$ cat config.mk
export PLATFORM = ihp-sg13g2
export DESIGN_NAME = eth_link_pulse
export DESIGN_NICKNAME = d
export VERILOG_FILES = /design/src/rtl/eth_link_pulse.sv
export SDC_FILE = /design/constraint.sdc
export NUM_CORES = 1
export LEC_CHECK = 0
export ABC_AREA = 1
export BUFFER_PORTS_ARGS = -buffer_cell sg13g2_buf_2
export CORE_MARGIN = 25
export CORE_UTILIZATION = 40
export DETAILED_ROUTE_END_ITERATION = 16
export SLEW_MARGIN = 20
export SYNTH_ARGS = -nofsm -noshare
export SYNTH_HDL_FRONTEND = slang
export SYNTH_SLANG_ARGS = --single-unit
$ cat constraint.sdc
create_clock -name clk -period 7.2 [get_ports clk]
set_input_delay 1.44 -clock clk [delete_from_list [all_inputs] [get_ports clk]]
set_output_delay 1.44 -clock clk [all_outputs]
set_load 0.01 [all_outputs]
$ cat src/rtl/eth_link_pulse.sv
// eth_link_pulse: Ethernet link pulse generator and link integrity monitor.
//
// Transmit side: a free-running period counter (c_out) emits a single normal
// link pulse (MODE=0) or a 33-slot fast link pulse burst carrying lcw (MODE=1)
// once per period. tx_en suppresses generation and parks the counter at 0.
// Receive side: rx_nlp is synchronised, rising edges are timed against a gap
// timer, and a two-state FSM tracks LINK_FAIL / LINK_PASS.
//
// Ports:
//   clk      in   clock, rising edge
//   resetn   in   asynchronous active-low reset
//   tx_en    in   data transmission active, suppresses pulses
//   lcw      in   [15:0] FLP link code word (ignored for MODE=0)
//   rx_nlp   in   asynchronous received link pulse line
//   rx_act   in   synchronous receive activity, keeps the link alive
//   tx_nlp   out  transmitted link pulse
//   go       out  one-cycle strobe at start of each pulse / burst
//   c_out    out  [CNT_W-1:0] period counter
//   link_ok  out  high while in LINK_PASS
module eth_link_pulse #(
    parameter int unsigned PERIOD_CYC  = 800000,
    parameter int unsigned PULSE_CYC   = 5,
    parameter int unsigned MODE        = 0,
    parameter int unsigned SLOT_CYC    = 3125,
    parameter int unsigned MIN_GAP_CYC = 100000,
    parameter int unsigned LOSS_CYC    = 5000000,
    parameter int unsigned PASS_CNT    = 2,
    parameter int unsigned CNT_W       = 32
) (
    input  logic             clk,
    input  logic             resetn,
    input  logic             tx_en,
    input  logic [15:0]      lcw,
    input  logic             rx_nlp,
    input  logic             rx_act,
    output logic             tx_nlp,
    output logic             go,
    output logic [CNT_W-1:0] c_out,
    output logic             link_ok
);

    localparam int unsigned OFF_W     = $clog2(SLOT_CYC + 1);
    localparam int unsigned SLOT_W    = 6;
    localparam int unsigned NUM_SLOTS = 33;
    localparam int unsigned GAP_W     = $clog2(LOSS_CYC + 1);
    localparam int unsigned PCNT_W    = $clog2(PASS_CNT + 1);

    typedef enum logic [0:0] {LinkFail, LinkPass} link_state_e;

    // ------------------------------------------------------------------
    // Transmit
    // ------------------------------------------------------------------
    logic [CNT_W-1:0]  cnt_q, cnt_d;
    logic [OFF_W-1:0]  off_q, off_d;    // offset within current FLP slot
    logic [SLOT_W-1:0] slot_q, slot_d;  // FLP slot index, saturates at 33
    logic [15:0]       lcw_q, lcw_d;
    logic              go_q, go_d;
    logic              tx_q, tx_d;
    logic              pulse;

    always_comb begin
        cnt_d  = cnt_q;
        off_d  = off_q;
        slot_d = slot_q;
        if (tx_en || cnt_q == CNT_W'(PERIOD_CYC - 1)) begin
            cnt_d  = '0;
            off_d  = '0;
            slot_d = '0;
        end else begin
            cnt_d = cnt_q + CNT_W'(1);
            if (off_q == OFF_W'(SLOT_CYC - 1)) begin
                off_d = '0;
                if (slot_q != SLOT_W'(NUM_SLOTS)) begin
                    slot_d = slot_q + SLOT_W'(1);
                end
            end else begin
                off_d = off_q + OFF_W'(1);
            end
        end

        go_d  = !tx_en && (cnt_d == '0);
        // Word is captured at burst start so mid-burst lcw changes are ignored
        lcw_d = go_d ? lcw : lcw_q;

        if (MODE == 0) begin
            pulse = cnt_d < CNT_W'(PULSE_CYC);
        end else begin
            // Even slots are clock pulses; odd slot 2k+1 carries lcw[k]
            pulse = (slot_d < SLOT_W'(NUM_SLOTS)) && (off_d < OFF_W'(PULSE_CYC)) &&
                    (!slot_d[0] || lcw_d[slot_d[4:1]]);
        end
        tx_d = !tx_en && pulse;
    end

    always_ff @(posedge clk or negedge resetn) begin
        if (!resetn) begin
            cnt_q  <= CNT_W'(PERIOD_CYC - 1);
            off_q  <= '0;
            slot_q <= '0;
            lcw_q  <= '0;
            go_q   <= 1'b0;
            tx_q   <= 1'b0;
        end else begin
            cnt_q  <= cnt_d;
            off_q  <= off_d;
            slot_q <= slot_d;
            lcw_q  <= lcw_d;
            go_q   <= go_d;
            tx_q   <= tx_d;
        end
    end

    assign c_out  = cnt_q;
    assign go     = go_q;
    // Gate with the live tx_en so a pulse is cut in the same cycle tx_en rises
    assign tx_nlp = tx_q & ~tx_en;

    // ------------------------------------------------------------------
    // Receive / link integrity
    // ------------------------------------------------------------------
    logic [2:0]        sync_q;  // [1:0] synchroniser, [2] edge-detect history
    logic [GAP_W-1:0]  gap_q;
    logic [PCNT_W-1:0] pcnt_q;
    logic              first_q; // next pulse is the first since reset
    link_state_e       state_q;
    logic              rx_ev;

    assign rx_ev = sync_q[1] & ~sync_q[2];

    always_ff @(posedge clk or negedge resetn) begin
        if (!resetn) begin
            sync_q  <= '0;
            gap_q   <= '0;
            pcnt_q  <= '0;
            first_q <= 1'b1;
            state_q <= LinkFail;
        end else begin
            sync_q <= {sync_q[1:0], rx_nlp};
            if (rx_ev) begin
                gap_q   <= '0;
                first_q <= 1'b0;
                if (first_q || gap_q >= GAP_W'(MIN_GAP_CYC)) begin
                    if (state_q == LinkFail) begin
                        if (pcnt_q == PCNT_W'(PASS_CNT - 1)) begin
                            state_q <= LinkPass;
                            pcnt_q  <= '0;
                        end else begin
                            pcnt_q <= pcnt_q + PCNT_W'(1);
                        end
                    end
                end else begin
                    // Early pulse: breaks the run but never drops an up link
                    pcnt_q <= '0;
                end
            end else if (rx_act) begin
                gap_q <= '0;
            end else if (gap_q != GAP_W'(LOSS_CYC)) begin
                gap_q <= gap_q + GAP_W'(1);
                if (state_q == LinkPass && gap_q == GAP_W'(LOSS_CYC - 1)) begin
                    state_q <= LinkFail;
                    pcnt_q  <= '0;
                end
            end
        end
    end

    assign link_ok = (state_q == LinkPass);

endmodule

$ cat ihp-sg13g2_excerpts/config.mk
# Excerpt of ihp-sg13g2/config.mk
# The design's config.mk overrides what is set with ?=.
export DONT_USE_CELLS += \
sg13g2_lgcp_1 \
sg13g2_sighold \
sg13g2_slgcp_1 \
sg13g2_dfrbp_2
export CORE_MARGIN ?= 17.5
export PLACE_DENSITY ?= 0.65
export MIN_ROUTING_LAYER    ?= Metal2
export MAX_ROUTING_LAYER    ?= Metal5
$ cat ihp-sg13g2_excerpts/tech.lef
# Excerpt of ihp-sg13g2/lef/sg13g2_tech.lef
LAYER Metal1
  TYPE ROUTING ;
  DIRECTION HORIZONTAL ;
  PITCH 0.42 ;
  WIDTH 0.16 ;
END Metal1
LAYER Metal2
  TYPE ROUTING ;
  DIRECTION VERTICAL ;
  PITCH 0.48 ;
  WIDTH 0.20 ;
END Metal2
LAYER Metal3
  TYPE ROUTING ;
  DIRECTION HORIZONTAL ;
  PITCH 0.42 ;
  WIDTH 0.20 ;
END Metal3
LAYER Metal4
  TYPE ROUTING ;
  DIRECTION VERTICAL ;
  PITCH 0.48 ;
  WIDTH 0.20 ;
END Metal4
LAYER Metal5
  TYPE ROUTING ;
  DIRECTION HORIZONTAL ;
  PITCH 0.42 ;
  WIDTH 0.20 ;
END Metal5
# Excerpt of ihp-sg13g2/lef/sg13g2_stdcell.lef
SITE CoreSite
  CLASS CORE ;
  SIZE 0.48 BY 3.78 ;
END CoreSite
$ cat ihp-sg13g2_excerpts/setRC.tcl
# Excerpt of ihp-sg13g2/setRC.tcl
# kohm/um and pF/um, for estimates until the routed wires are extracted.
set_layer_rc -layer Metal2 -resistance 2.53519E-03 -capacitance 1.69121E-04
set_layer_rc -layer Metal3 -resistance 1.54329E-03 -capacitance 1.82832E-04
set_layer_rc -layer Metal4 -resistance 6.31424E-04 -capacitance 1.66454E-04
set_layer_rc -layer Metal5 -resistance 6.84051E-04 -capacitance 8.57431E-05
set_wire_rc -signal -resistance 2.07259E-03 -capacitance 1.73072E-04
set_wire_rc -clock -resistance 2.48603E-03 -capacitance 1.44812E-04
$ cat ihp-sg13g2_excerpts/cells.lib
/* Excerpt of the cell library that the flow read, with its values unchanged. It holds, for a
   selection of cell families, the type with the most total area after synthesis of the first run.
   It also covers part of the worst setup path after layout of the first run. Some of that path's
   arcs have their delay table, with only the index points near the path's slews and loads. Further
   tables are examples, with their first few index points only. Everything else is left out. */
/* ihp-sg13g2/lib/sg13g2_stdcell_typ_1p20V_25C.lib */
library (sg13g2_stdcell_typ_1p20V_25C) {
  delay_model : table_lookup;
  capacitive_load_unit (1,pf);
  leakage_power_unit : "1pW";
  time_unit : "1ns";
  voltage_unit : "1V";
  nom_temperature : 25;
  nom_voltage : 1.2;
  operating_conditions (sg13g2_stdcell_typ_1p20V_25C) {
    process : 1;
    temperature : 25;
    voltage : 1.2;
  }
  lu_table_template (TIMING_DELAY_7x7ds1) {
    variable_1 : input_net_transition;
    variable_2 : total_output_net_capacitance;
  }
  power_lut_template (passive_POWER_7x1ds1) {
    variable_1 : input_transition_time;
  }
  cell (sg13g2_a21oi_1) {
    area : 9.072;
    cell_leakage_power : 114.477;
    pin (Y) {
      direction : "output";
      function : "!((A1*A2)+B1)";
    }
    pin (A1) {
      direction : "input";
      capacitance : 0.00301392;
      rise_capacitance : 0.00298592;
      fall_capacitance : 0.00304192;
    }
    pin (A2) {
      direction : "input";
      capacitance : 0.00304949;
      rise_capacitance : 0.00309582;
      fall_capacitance : 0.00300316;
    }
    pin (B1) {
      direction : "input";
      capacitance : 0.00287829;
      rise_capacitance : 0.0029488;
      fall_capacitance : 0.00280779;
    }
  }
  cell (sg13g2_buf_2) {
    area : 9.072;
    pin (X) {
      direction : "output";
      function : "A";
      timing () {
        related_pin : "A";
        timing_sense : positive_unate;
        timing_type : combinational;
        cell_rise (TIMING_DELAY_7x7ds1) {
          index_1 ("0.0186, 0.0966");
          index_2 ("0.001, 0.0468, 0.078");
          values ( \
            "0.0560683, 0.126202, 0.169967", \
            "0.0935084, 0.164723, 0.20844" \
          );
        }
        cell_fall (TIMING_DELAY_7x7ds1) {
          index_1 ("0.0186, 0.0966");
          index_2 ("0.001, 0.0468, 0.078");
          values ( \
            "0.0610477, 0.122568, 0.157706", \
            "0.0973287, 0.160149, 0.195372" \
          );
        }
      }
    }
    pin (A) {
      direction : "input";
      capacitance : 0.00261926;
      rise_capacitance : 0.002663;
      fall_capacitance : 0.00257552;
    }
  }
  cell (sg13g2_dfrbpq_1) {
    area : 48.9888;
    cell_leakage_power : 510.516;
    pin (Q) {
      direction : "output";
      function : "IQ";
    }
    pin (CLK) {
      direction : "input";
      capacitance : 0.00276968;
      rise_capacitance : 0.00296935;
      fall_capacitance : 0.00253673;
      internal_power () {
        rise_power (passive_POWER_7x1ds1) {
          index_1 ("0.0186, 0.0966");
          values ( \
            "0.0110468, 0.0106605" \
          );
        }
      }
    }
    pin (D) {
      direction : "input";
      capacitance : 0.00141962;
      rise_capacitance : 0.00140953;
      fall_capacitance : 0.00142972;
    }
    pin (RESET_B) {
      direction : "input";
      capacitance : 0.00508666;
      rise_capacitance : 0.00509659;
      fall_capacitance : 0.00507838;
    }
    ff (IQ,IQN) {
      clear : "RESET_B'";
      clocked_on : "CLK";
      next_state : "D";
    }
  }
  cell (sg13g2_inv_1) {
    area : 5.4432;
    cell_leakage_power : 63.0032;
    pin (Y) {
      direction : "output";
      function : "!(A)";
    }
    pin (A) {
      direction : "input";
      capacitance : 0.00286745;
      rise_capacitance : 0.0029192;
      fall_capacitance : 0.00281571;
    }
  }
  cell (sg13g2_nand2_1) {
    area : 7.2576;
    cell_leakage_power : 81.2456;
    pin (Y) {
      direction : "output";
      function : "!(A*B)";
    }
    pin (A) {
      direction : "input";
      capacitance : 0.00288593;
      rise_capacitance : 0.00292764;
      fall_capacitance : 0.00284422;
    }
    pin (B) {
      direction : "input";
      capacitance : 0.00297812;
      rise_capacitance : 0.00309603;
      fall_capacitance : 0.0028602;
    }
  }
  cell (sg13g2_nor2_1) {
    area : 7.2576;
    cell_leakage_power : 82.9235;
    pin (Y) {
      direction : "output";
      function : "!(A+B)";
    }
    pin (A) {
      direction : "input";
      capacitance : 0.00304068;
      rise_capacitance : 0.00301218;
      fall_capacitance : 0.00306918;
    }
    pin (B) {
      direction : "input";
      capacitance : 0.00291906;
      rise_capacitance : 0.00299277;
      fall_capacitance : 0.00284534;
    }
  }
  cell (sg13g2_nor2b_1) {
    area : 9.072;
    pin (Y) {
      direction : "output";
      function : "!(A+!B_N)";
      timing () {
        related_pin : "A";
        timing_sense : negative_unate;
        timing_type : combinational;
        cell_rise (TIMING_DELAY_7x7ds1) {
          index_1 ("0.0186, 0.0966");
          index_2 ("0.001, 0.0234, 0.039");
          values ( \
            "0.035322, 0.168088, 0.258256", \
            "0.0582541, 0.20336, 0.293643" \
          );
        }
      }
    }
    pin (A) {
      direction : "input";
      capacitance : 0.00292348;
      rise_capacitance : 0.00299738;
      fall_capacitance : 0.00284958;
    }
    pin (B_N) {
      direction : "input";
      capacitance : 0.00226593;
      rise_capacitance : 0.00229613;
      fall_capacitance : 0.00223574;
    }
  }
}
# == Word level (Yosys, flattened, before mapping) ==
# Cells that the tools add are included.
# totals
register_bits,64
output_inout_bits,35
# op_classes
add_sub_neg,3
magnitude_cmp,2
eq_ne,7
mux,18
n_bitwise,4
n_reduce_logical,12
# ops
operator,n
23-bit two-way mux,3
32-bit by 1-bit adder with 32-bit output (second input constant),1
32-bit by 20-bit == test with 1-bit output (second input constant),1
32-bit zero test,1
32-bit by 3-bit less-than comparator with 1-bit output (second input constant),1
32-bit two-way mux,1
23-bit by 1-bit adder with 23-bit output (second input constant),1
23-bit == test (second input constant),1
23-bit by 17-bit greater-or-equal comparator with 1-bit output (second input constant),1
23-bit inequality test (second input constant),1
2-bit two-way mux,7
4-bit AND reduction,2
1-bit two-way mux,7
2-bit by 1-bit inequality test with 1-bit output (second input constant),2
2-bit nonzero test,2
1-bit logical AND,3
3-bit inequality test (second input constant),1
3-bit nonzero test,1
2-bit by 1-bit adder with 2-bit output (second input constant),1
1-bit AND,2
2-bit by 1-bit == test with 1-bit output (second input constant),1
1-bit logical OR,2
1-bit NOT,2
1-bit zero test,1

# == Logic depth before layout (Yosys ltp) ==
# Gate-level depths: netlist of the first run.
# depth
depth_word,6
mapped_depth,22
mapped_depth_nobuf,22

# == Worst setup path after synthesis of the first run ==
# Ideal clock, no wire load.
# synth_timing
path_type,in2out
startpoint,in tx_en
endpoint,out tx_nlp
arrival_time_ns,1.522
required_ns,5.760
slack_ns,4.238
path_stages,1
path_buffers,0
cell_sequence,nor2b_1
# synth_between
elab_chain_len,2
# synth_rtl
element,line,rtl
start: declaration,32,"input logic tx_en,"
1-bit NOT,116,assign tx_nlp = tx_q & ~tx_en;
1-bit AND,116,
end: declaration,36,"output logic tx_nlp,"
# No other way between the ends.

# == Final worst setup path of the first run ==
# Same ends and word-level chain as after synthesis.

# == Cells and area after synthesis of the first run, for the excerpt's cell types ==
# synth_cell_usage
lib_cell,n,total_area_um2
dfrbpq_1,64,3135.3
inv_1,72,391.9
nor2_1,54,391.9
nand2_1,53,384.7
nor2b_1,8,72.6
a21oi_1,7,63.5
types not in the excerpt (19),120,1215.6
all cells,378,5655.5

# == Slew, load and delay along the final worst setup path of the first run ==
# Extracted parasitics: loads include the wires, and delays are computed at the effective capacitance, not at the whole load.
# layout_launch
path_type,in2out
input_arrival_ns,1.4400
# layout_path_arcs
lib_cell,arc,edges,wire_delay_in_ns,input_transition_ns,fanout,output_load_pF,cell_delay_ns
buf_2,A to X,fall to fall,0.0000,0.0001,3,0.0125,0.0677
nor2b_1,A to Y,fall to rise,0.0001,0.0307,1,0.0032,0.0522
buf_2,A to X,rise to rise,0.0000,0.0465,1,0.0145,0.0902
# layout_path_end
arrival_time_ns,1.6505
required_ns,5.7600
slack_ns,4.1095

==> flow_summary.ini, run 1 <==
[timing]
holdWs_ns = 0.193
fin_crit_sh_pct = 42.9
final.min_clock_period_ns = 3.09
fanout_violations = 1
fin_tns_setup_ns = 0
fmax_mhz = 324
skew_ns = 0.00317
setup_viol = 0
drv_slew = 0
relSlewSlack_pct = 88.0
rsz0062_at_grt = false
tightest_slew_ns = 0.301
hold_violations = 0

[cts]
cts.sinks = 64
clk_latency_ns = 0.33
postCtsSetupBuffers = 0
clockRootBuffer = buf_4
holdBufCountCts = 0
clk_pin_slew_ns = 0.03
clockBufferDepth = 2
cts_tree = done
cts_buffers = 17
h-tree-depth = 4
cts_resized = 0

[worst_setup_path]
r2r-end = tx_q
r2r-start = c_out[0]
reg2reg_depth = 17
r2r_setup_slack_ns = 4.22
arrival_ns = 1.65
crit_type = input pin to primary output
cp_max_fo = 3
cp-startpoint = tx_en
end_kind = primary output
worstPathRequired_ns = 5.76
start_kind = input pin

[synth]
avgSynthCellArea_um2 = 15.0
ys_types = 25
netlist_area_mm2 = 0.00566
syn_inst = 378
yosysWarnings = 1
yosys_register_bits = 64
syn_nets = 399
seq_area_frac_synth_pct = 55.4

[die]
start_util_pct = 40.9
taps = 0
floorplan.io_pins = 56
core-area_mm2 = 0.0138
rows = 31
dieArea_mm2 = 0.0285
die_x_um = 169
die_h_um = 169

[run_status]
outcome = finished with violations
violations = fanout limit

[hold_path]
worst_hold_path_type = register to register
hold_path_depth = 0
hp-start = sync_q[0]
whs_endpoint = sync_q[1]

[placement]
numPortBuffers = 39
dpl_cell_area_mm2 = 0.00606
hpwl_um = 7470
gp_congestion = 0.504

[power_and_ir_drop]
peakVddDrop_uv = 1140
leakage_nw = 492
cellPowerDensity_mw_per_mm2 = 116

[global_routing]
grt_use_metal2_pct = 11.7
grtUsagemetal4_pct = 0
grt_busiest_layer = Metal2
use_metal3_pct = 7.81
grt_first_pass_wirelength_um = 15500
grt_pass1_vias = 2625
overflow = 0
track_usage_pct = 4.78
grt_max_degree = 17
grt_antenna_before_repair = 0

[routing]
routed_wirelength_um = 9340
vias = 2512
via_per_inst = 5.66
drc = 0
dr.pass1.iters = 4
wl_per_cell_um = 21.0
ant_nets = 0
drt_iter0_markers = 139

[cells_and_area]
antenna_cells = 0
design_area_mm2 = 0.00645
drive_above_1_share_pct = 16.0
area_delta_synth_final_pct = 14.1
fillers = 842
layout.nets = 467

[run]
drv_cap = 0
## cells by family after synthesis
group,after synthesis,synth area share [%]
buffers and inverters,80,8.57
AND/OR/NAND/NOR,219,33.4
flip-flops,64,55.4
XOR/XNOR,2,0.513
AO/OA/AOI/OAI,13,2.09
## cell type report
| type | count | area, um2 | share of cell area, % |
|---|---|---|---|
| clock buffer | 17 | 392 | 6.08 |
| sequential | 64 | 3140 | 48.6 |
| timing repair buffer | 53 | 455 | 7.06 |
| multi-input combinational | 234 | 2040 | 31.6 |
| inverter | 76 | 432 | 6.69 |
## metal layers
metal   vias up  routed length (um)
Metal5        -                   0
Metal2     1086                5200
Metal3       26                4060
Metal1     1400                   -
Metal4        0                  72
## how the worst max path moves through the flow
stage               cells past startpoint      to
CTS                                     3  tx_nlp
floorplan                               1  tx_nlp
detailed placement                      3  tx_nlp
finish                                  3  tx_nlp
global route                           17      go
global placement                        3  tx_nlp
## Yosys cell counts, drive strengths merged
cell type	count	area, um2
nand4	14	152
and3	2	25.4
nor2b	8	72.6
nand3b	1	12.7
and2	1	9.07
a21oi	7	63.5
dfrbpq	64	3140
nor2	56	414
buf	4	52.6
inv	76	432
o21ai	6	54.4
nand2	55	406
xnor2	2	29.0
nor4	5	54.4
nand3	34	308
nor3	40	406
nand2b	3	27.2
## stage by stage
stage / total power [mW] / utilization, % / setup WS (ns) / std cells
3_5_place_dp: 0.497 / 43.8 / 4.11 / 427
6_report: 0.751 / 46.6 / 4.11 / 444
5_1_grt: 0.775 / 46.6 / 3.86 / 444
3_3_place_gp: 0.497 / 43.8 / 4.11 / 427
4_1_cts: 0.757 / 46.6 / 4.11 / 444
2_1_floorplan: 0.488 / - / 4.24 / 378
## power breakdown
group	switching (mW)	internal, mW
Clock	0.0918	0.167
Sequential	0.00156	0.474
Combinational	0.0115	0.00503
## worst max-delay path, stage by stage
cell and delay, ns:
buf_2 0.07, nor2b_1 0.05, buf_2 0.09
## registers in the layout, summed over array words and instances (netlist names)
signal / cells
gap_q: 23
first_q: 1
link_ok: 1
pcnt_q: 2
c_out: 32
go: 1
sync_q: 3
tx_q: 1
## cells in the final DEF, fill, tap and decap left out, types with 14 or more instances in the layout
| cell | netlist | routed |
|---|---|---|
| buf_2 | 0 | 39 |
| nor3_1 | 34 | 34 |
| nand3_1 | 34 | 34 |
| nand4_1 | 14 | 14 |
| buf_8 | 1 | 16 |
| nor2_1 | 54 | 54 |
| dfrbpq_1 | 64 | 64 |
| nand2_1 | 53 | 53 |
| buf_1 | 2 | 14 |
| inv_1 | 72 | 72 |
Note: power is estimated with default switching activity, not from simulation.
==> run 2: changes to the inputs <==
ABC_AREA = 0   (was 1)
clock period = 3.07 ns   (was 7.2 ns; I/O delays follow)
==> flow_summary.ini, run 2 <==
[routing]
ant_nets = 0
dr.pass1.iters = 4
via_per_inst = 5.99
routed_wirelength_um = 10500
vias = 2589
drc = 0
wl_per_cell_um = 24.3
drt_iter0_markers = 128

[cts]
cts_resized = 0
holdBufCountCts = 0
cts_tree = done
cts.sinks = 64
postCtsSetupBuffers = 0
clockBufferDepth = 2
clk_pin_slew_ns = 0.03
clk_latency_ns = 0.32
clockRootBuffer = buf_4
cts_buffers = 17
h-tree-depth = 4

[synth]
netlist.area_leader.share_pct = 51.5
synthTopCellsByArea = dfrbpq_1, nor2_1, xnor2_1
ys_types = 27
netlist_area_mm2 = 0.00609
synth_largest_area_cell = dfrbpq_1
avgSynthCellArea_um2 = 16.5
syn_nets = 390
syn_inst = 369
yosys_register_bits = 64
yosysWarnings = 1
synth-main-ff-cell = dfrbpq_1
synth_common_cells = dfrbpq_1, nor2_1, nand2_1
yosysMostFrequentCell = dfrbpq_1
seq_area_frac_synth_pct = 51.5

[cells_and_area]
antenna_cells = 0
multi_input_area_mm2 = 0.00275
fin_util_pct = 46.3
layout_common_cells = dfrbpq_1, nor2_1, nand2_1
largest_reg_flops = 32
regArea_mm2 = 0.00314
fillers = 889
drive_above_1_share_pct = 13.2
layout_commonest_cell = dfrbpq_1
layout.nets = 455
area_delta_synth_final_pct = 13.0

[worst_setup_path]
start_kind = register
r2r-start = c_out[8]
path_cells = nand3b_1 > or4_1 > nor4_1 > mux2_1 > or4_1 > a21oi_1
cp_max_fo = 7
endpoint = go
r2r_setup_slack_ns = 1.31
arrival_ns = 1.96
worstPathRequired_ns = 3.27
cp-startpoint = c_out[8]
reg2reg_depth = 6
end_kind = register
cp_common_cell = or4_1
r2r-end = go
slowest_stage = nor4_1
slowest_delay_ns = 0.39
crit_type = register to register

[die]
floorplan.io_pins = 56
die_x_um = 173
taps = 0
die_h_um = 173
dieArea_mm2 = 0.0301
core-area_mm2 = 0.0149
rows = 32
start_util_pct = 41.0

[timing]
hold_violations = 0
drv_slew = 0
rsz0062_at_grt = false
relSlewSlack_pct = 83.4
fanout_violations = 1
final.min_clock_period_ns = 1.76
skew_ns = 0.00268
fin_tns_setup_ns = 0
setup_viol = 0
fin_crit_sh_pct = 57.4
fmax_mhz = 567
tightest_slew_ns = 0.416

[run]
drv_cap = 0

[global_routing]
track_usage_pct = 4.86
grt_max_degree = 17
grt_first_pass_wirelength_um = 17000
overflow = 0
grt_pass1_vias = 2705
grt_antenna_before_repair = 0

[power_and_ir_drop]
peakVddDrop_uv = 3870
leakage_nw = 530
clockPowerShare_pct = 34.3
p_seq_share_pct = 63.3
switching_share_pct = 13.9
cellPowerDensity_mw_per_mm2 = 256
p_switching_uw = 245
design_power_total_mw = 1.76
internal-power_mw = 1.52
pwr-share-comb_pct = 2.4

[run_status]
violations = fanout limit
outcome = finished with violations

[placement]
numPortBuffers = 39
gp_congestion = 0.489
hpwl_um = 8200

[hold_path]
hp-start = sync_q[0]
worst_hold_path_type = register to register
[run 2: changes by cell type in the layout (fill, tap and decap cells not counted), moves of 11 or more]
cell,previous run,this run
nand3_1,34,14
xnor2_1,2,23
xor2_1,0,23
inv_1,72,21
nor3_1,34,15
nand2_1,53,41
nor4_1,5,16
[run 2: area by class of cell]
cell class	count	area share, %
Multi-Input combinational cell	272	40.0
Timing Repair Buffer	58	7.14
Clock buffer	17	5.69
Inverter	21	1.66
Sequential cell	64	45.5
[run 2: power groups by stage]
stage               clock (mW)  combinational (mW)  sequential (mW)
floorplan                    0              0.0185             1.13
global placement             0              0.0424             1.13
detailed placement           0              0.0429             1.13
CTS                      0.623              0.0432             1.12
global route             0.656              0.0477             1.12
finish                   0.605              0.0420             1.12
[run 2: cells by family after synthesis]
group | share of synthesized area (%)
muxes | 0.298
xor gates and xnor gates | 11.0
AOI/OAI and AO/OA | 4.47
DFF | 51.5
buffers and inverters | 3.39
and+or+nand+nor | 29.4
[run 2: how the worst min path moves through the flow]
stage	end	slack, ns	cells past startpoint
6_report	sync_q[1]	0.19	0
3_5_place_dp	sync_q[1]	0.19	0
3_3_place_gp	sync_q[1]	0.18	0
2_1_floorplan	sync_q[1]	0.18	0
4_1_cts	sync_q[1]	0.19	0
5_1_grt	sync_q[1]	0.20	0
[run 2: critical path: cells and delay by family, from the launching register on]
kind	cells	cell delay, ns
DFF	1	0.26
and+or+nand+nor	4	1.06
AOI/OAI and AO/OA	1	0.08
muxes	1	0.24
[run 2: metrics by stage]
stage	instance area, um2	hold slack (ns)	setup slack (ns)	instances
finish	6880	0.193	1.31	432
global route	6880	0.200	1.18	432
CTS	6880	0.195	1.30	432
detailed placement	6490	0.186	1.32	415
global placement	6490	0.185	1.34	415
floorplan	6090	0.184	1.55	369
[run 2: per-layer routing]
layer | track usage, % | up-vias | wire (um)
Metal5 | 0 | - | 0
Metal4 | 0 | 0 | 192
Metal3 | 7.81 | 44 | 4590
Metal2 | 12.1 | 1116 | 5690
Metal1 | - | 1429 | -
==> run 3: changes to the inputs <==
clock period = 1.68 ns   (was 3.07 ns; I/O delays follow)
==> flow_summary.ini, run 3 (synthesis results as in run 2) <==
[run_status]
outcome = finished with violations
violations = fanout limit

[cells_and_area]
layout_common_cells = dfrbpq_1, nor2_1, buf_2
drive_above_1_share_pct = 14.1
largest_reg_flops = 32
fin_util_pct = 47.4
area_delta_synth_final_pct = 15.6
layout.nets = 471
layout_commonest_cell = dfrbpq_1
antenna_cells = 0

[cts]
clk_pin_slew_ns = 0.03
clk_latency_ns = 0.33
h-tree-depth = 4
cts_tree = done
cts_buffers = 17
clockRootBuffer = buf_4
cts.sinks = 64
postCtsSetupBuffers = 0
clockBufferDepth = 2
holdBufCountCts = 0

[timing]
setup_viol = 0
fin_crit_sh_pct = 94.3
rsz0062_at_grt = false
hold_violations = 0
fmax_mhz = 631
final.min_clock_period_ns = 1.58
skew_ns = 0.00442
relSlewSlack_pct = 87.6
fin_tns_setup_ns = 0
fanout_violations = 1
drv_slew = 0
tightest_slew_ns = 0.311

[power_and_ir_drop]
peakVddDrop_uv = 5520
leakage_nw = 521
cellPowerDensity_mw_per_mm2 = 463

[global_routing]
overflow = 0
grt_max_degree = 17
grt_first_pass_wirelength_um = 17800
grt_pass1_vias = 2828
grt_antenna_before_repair = 0
track_usage_pct = 5.10

[die]
taps = 0
floorplan.io_pins = 56
start_util_pct = 41.0
dieArea_mm2 = 0.0301
core-area_mm2 = 0.0149
die_x_um = 173
rows = 32
die_h_um = 173

[worst_setup_path]
worstPathRequired_ns = 1.89
start_kind = register
cp_max_fo = 6
arrival_ns = 1.79
slowest_stage = or4_1
slowest_delay_ns = 0.31
crit_type = register to register
path_cells = or4_1 > or4_1 > nor4_2 > a221oi_1 > or4_1 > a21oi_1
end_kind = register
cp_common_cell = or4_1

[run]
drv_cap = 0

[routing]
drt_iter0_markers = 152
via_per_inst = 6.12
ant_nets = 0
dr.pass1.iters = 7
vias = 2742
wl_per_cell_um = 24.5
drc = 0
routed_wirelength_um = 11000

[hold_path]
worst_hold_path_type = input pin to register

[placement]
numPortBuffers = 39
hpwl_um = 8550
gp_congestion = 0.480
[run 3: cell types whose count changed in the layout (fill, tap and decap cells not counted)]
cell,previous run,this run
buf_8,16,17
buf_2,39,42
nor4_2,1,3
nor4_1,16,14
buf_1,19,31
[run 3: power breakdown]
group / switching [mW] / internal [mW]
clock network: 0.417 / 0.716
logic: 0.0519 / 0.0312
registers: 0.00899 / 2.03
[run 3: critical path, delay by kind of cell, from the launching register on]
kind | cells | cell delay [ns]
AO/OA/AOI/OAI | 2 | 0.21
AND/OR/NAND/NOR | 4 | 1.05
flip-flops | 1 | 0.20
[run 3: repair_timing]
item | CTS | global route
endpoints found under the setup margin | 0 | 2
endpoints found under the hold margin | 0 | 0
resized for setup | 0 | 2
[run 3: path summary, 6_finish.rpt]
check / start / cells past startpoint / to / slack (ns)
max in group asynchronous: resetn / 3 / link_ok / 1.00
min reg2reg: sync_q[0] / 0 / sync_q[1] / 0.19
max: c_out[2] / 6 / go / 0.1
min: rx_nlp / 1 / sync_q[0] / 0.09
min in group asynchronous: resetn / 1 / c_out[10] / 0.23
max reg2reg: c_out[2] / 6 / go / 0.1
[run 3: routing by layer]
layer / GRT usage, % / vias up / routed length [um]
Metal5: 0 / - / 0
Metal4: 0 / 0 / 168
Metal3: 8.24 / 38 / 4900
Metal2: 12.6 / 1240 / 5920
Metal1: - / 1464 / -
[run 3: final cells by class]
| cell class | instances | area, um2 |
|---|---|---|
| fill | 893 | 7820 |
| clock buffer | 17 | 392 |
| sequential | 64 | 3140 |
| inverter | 21 | 114 |
| timing repair buffer | 74 | 630 |
| multi-input combinational | 272 | 2770 |
[run 3: through the flow]
step	hold slack, ns	instance area (um2)	power, mW	std cells	setup WS [ns]
3_5_place_dp	0.184	6630	2.15	431	0.114
4_1_cts	0.0839	7020	3.28	448	0.0938
5_1_grt	0.0616	7040	3.35	448	0.000379
2_1_floorplan	0.184	6090	2.09	369	0.161
6_report	0.0942	7040	3.26	448	0.0952
3_3_place_gp	0.187	6630	2.14	431	0.122
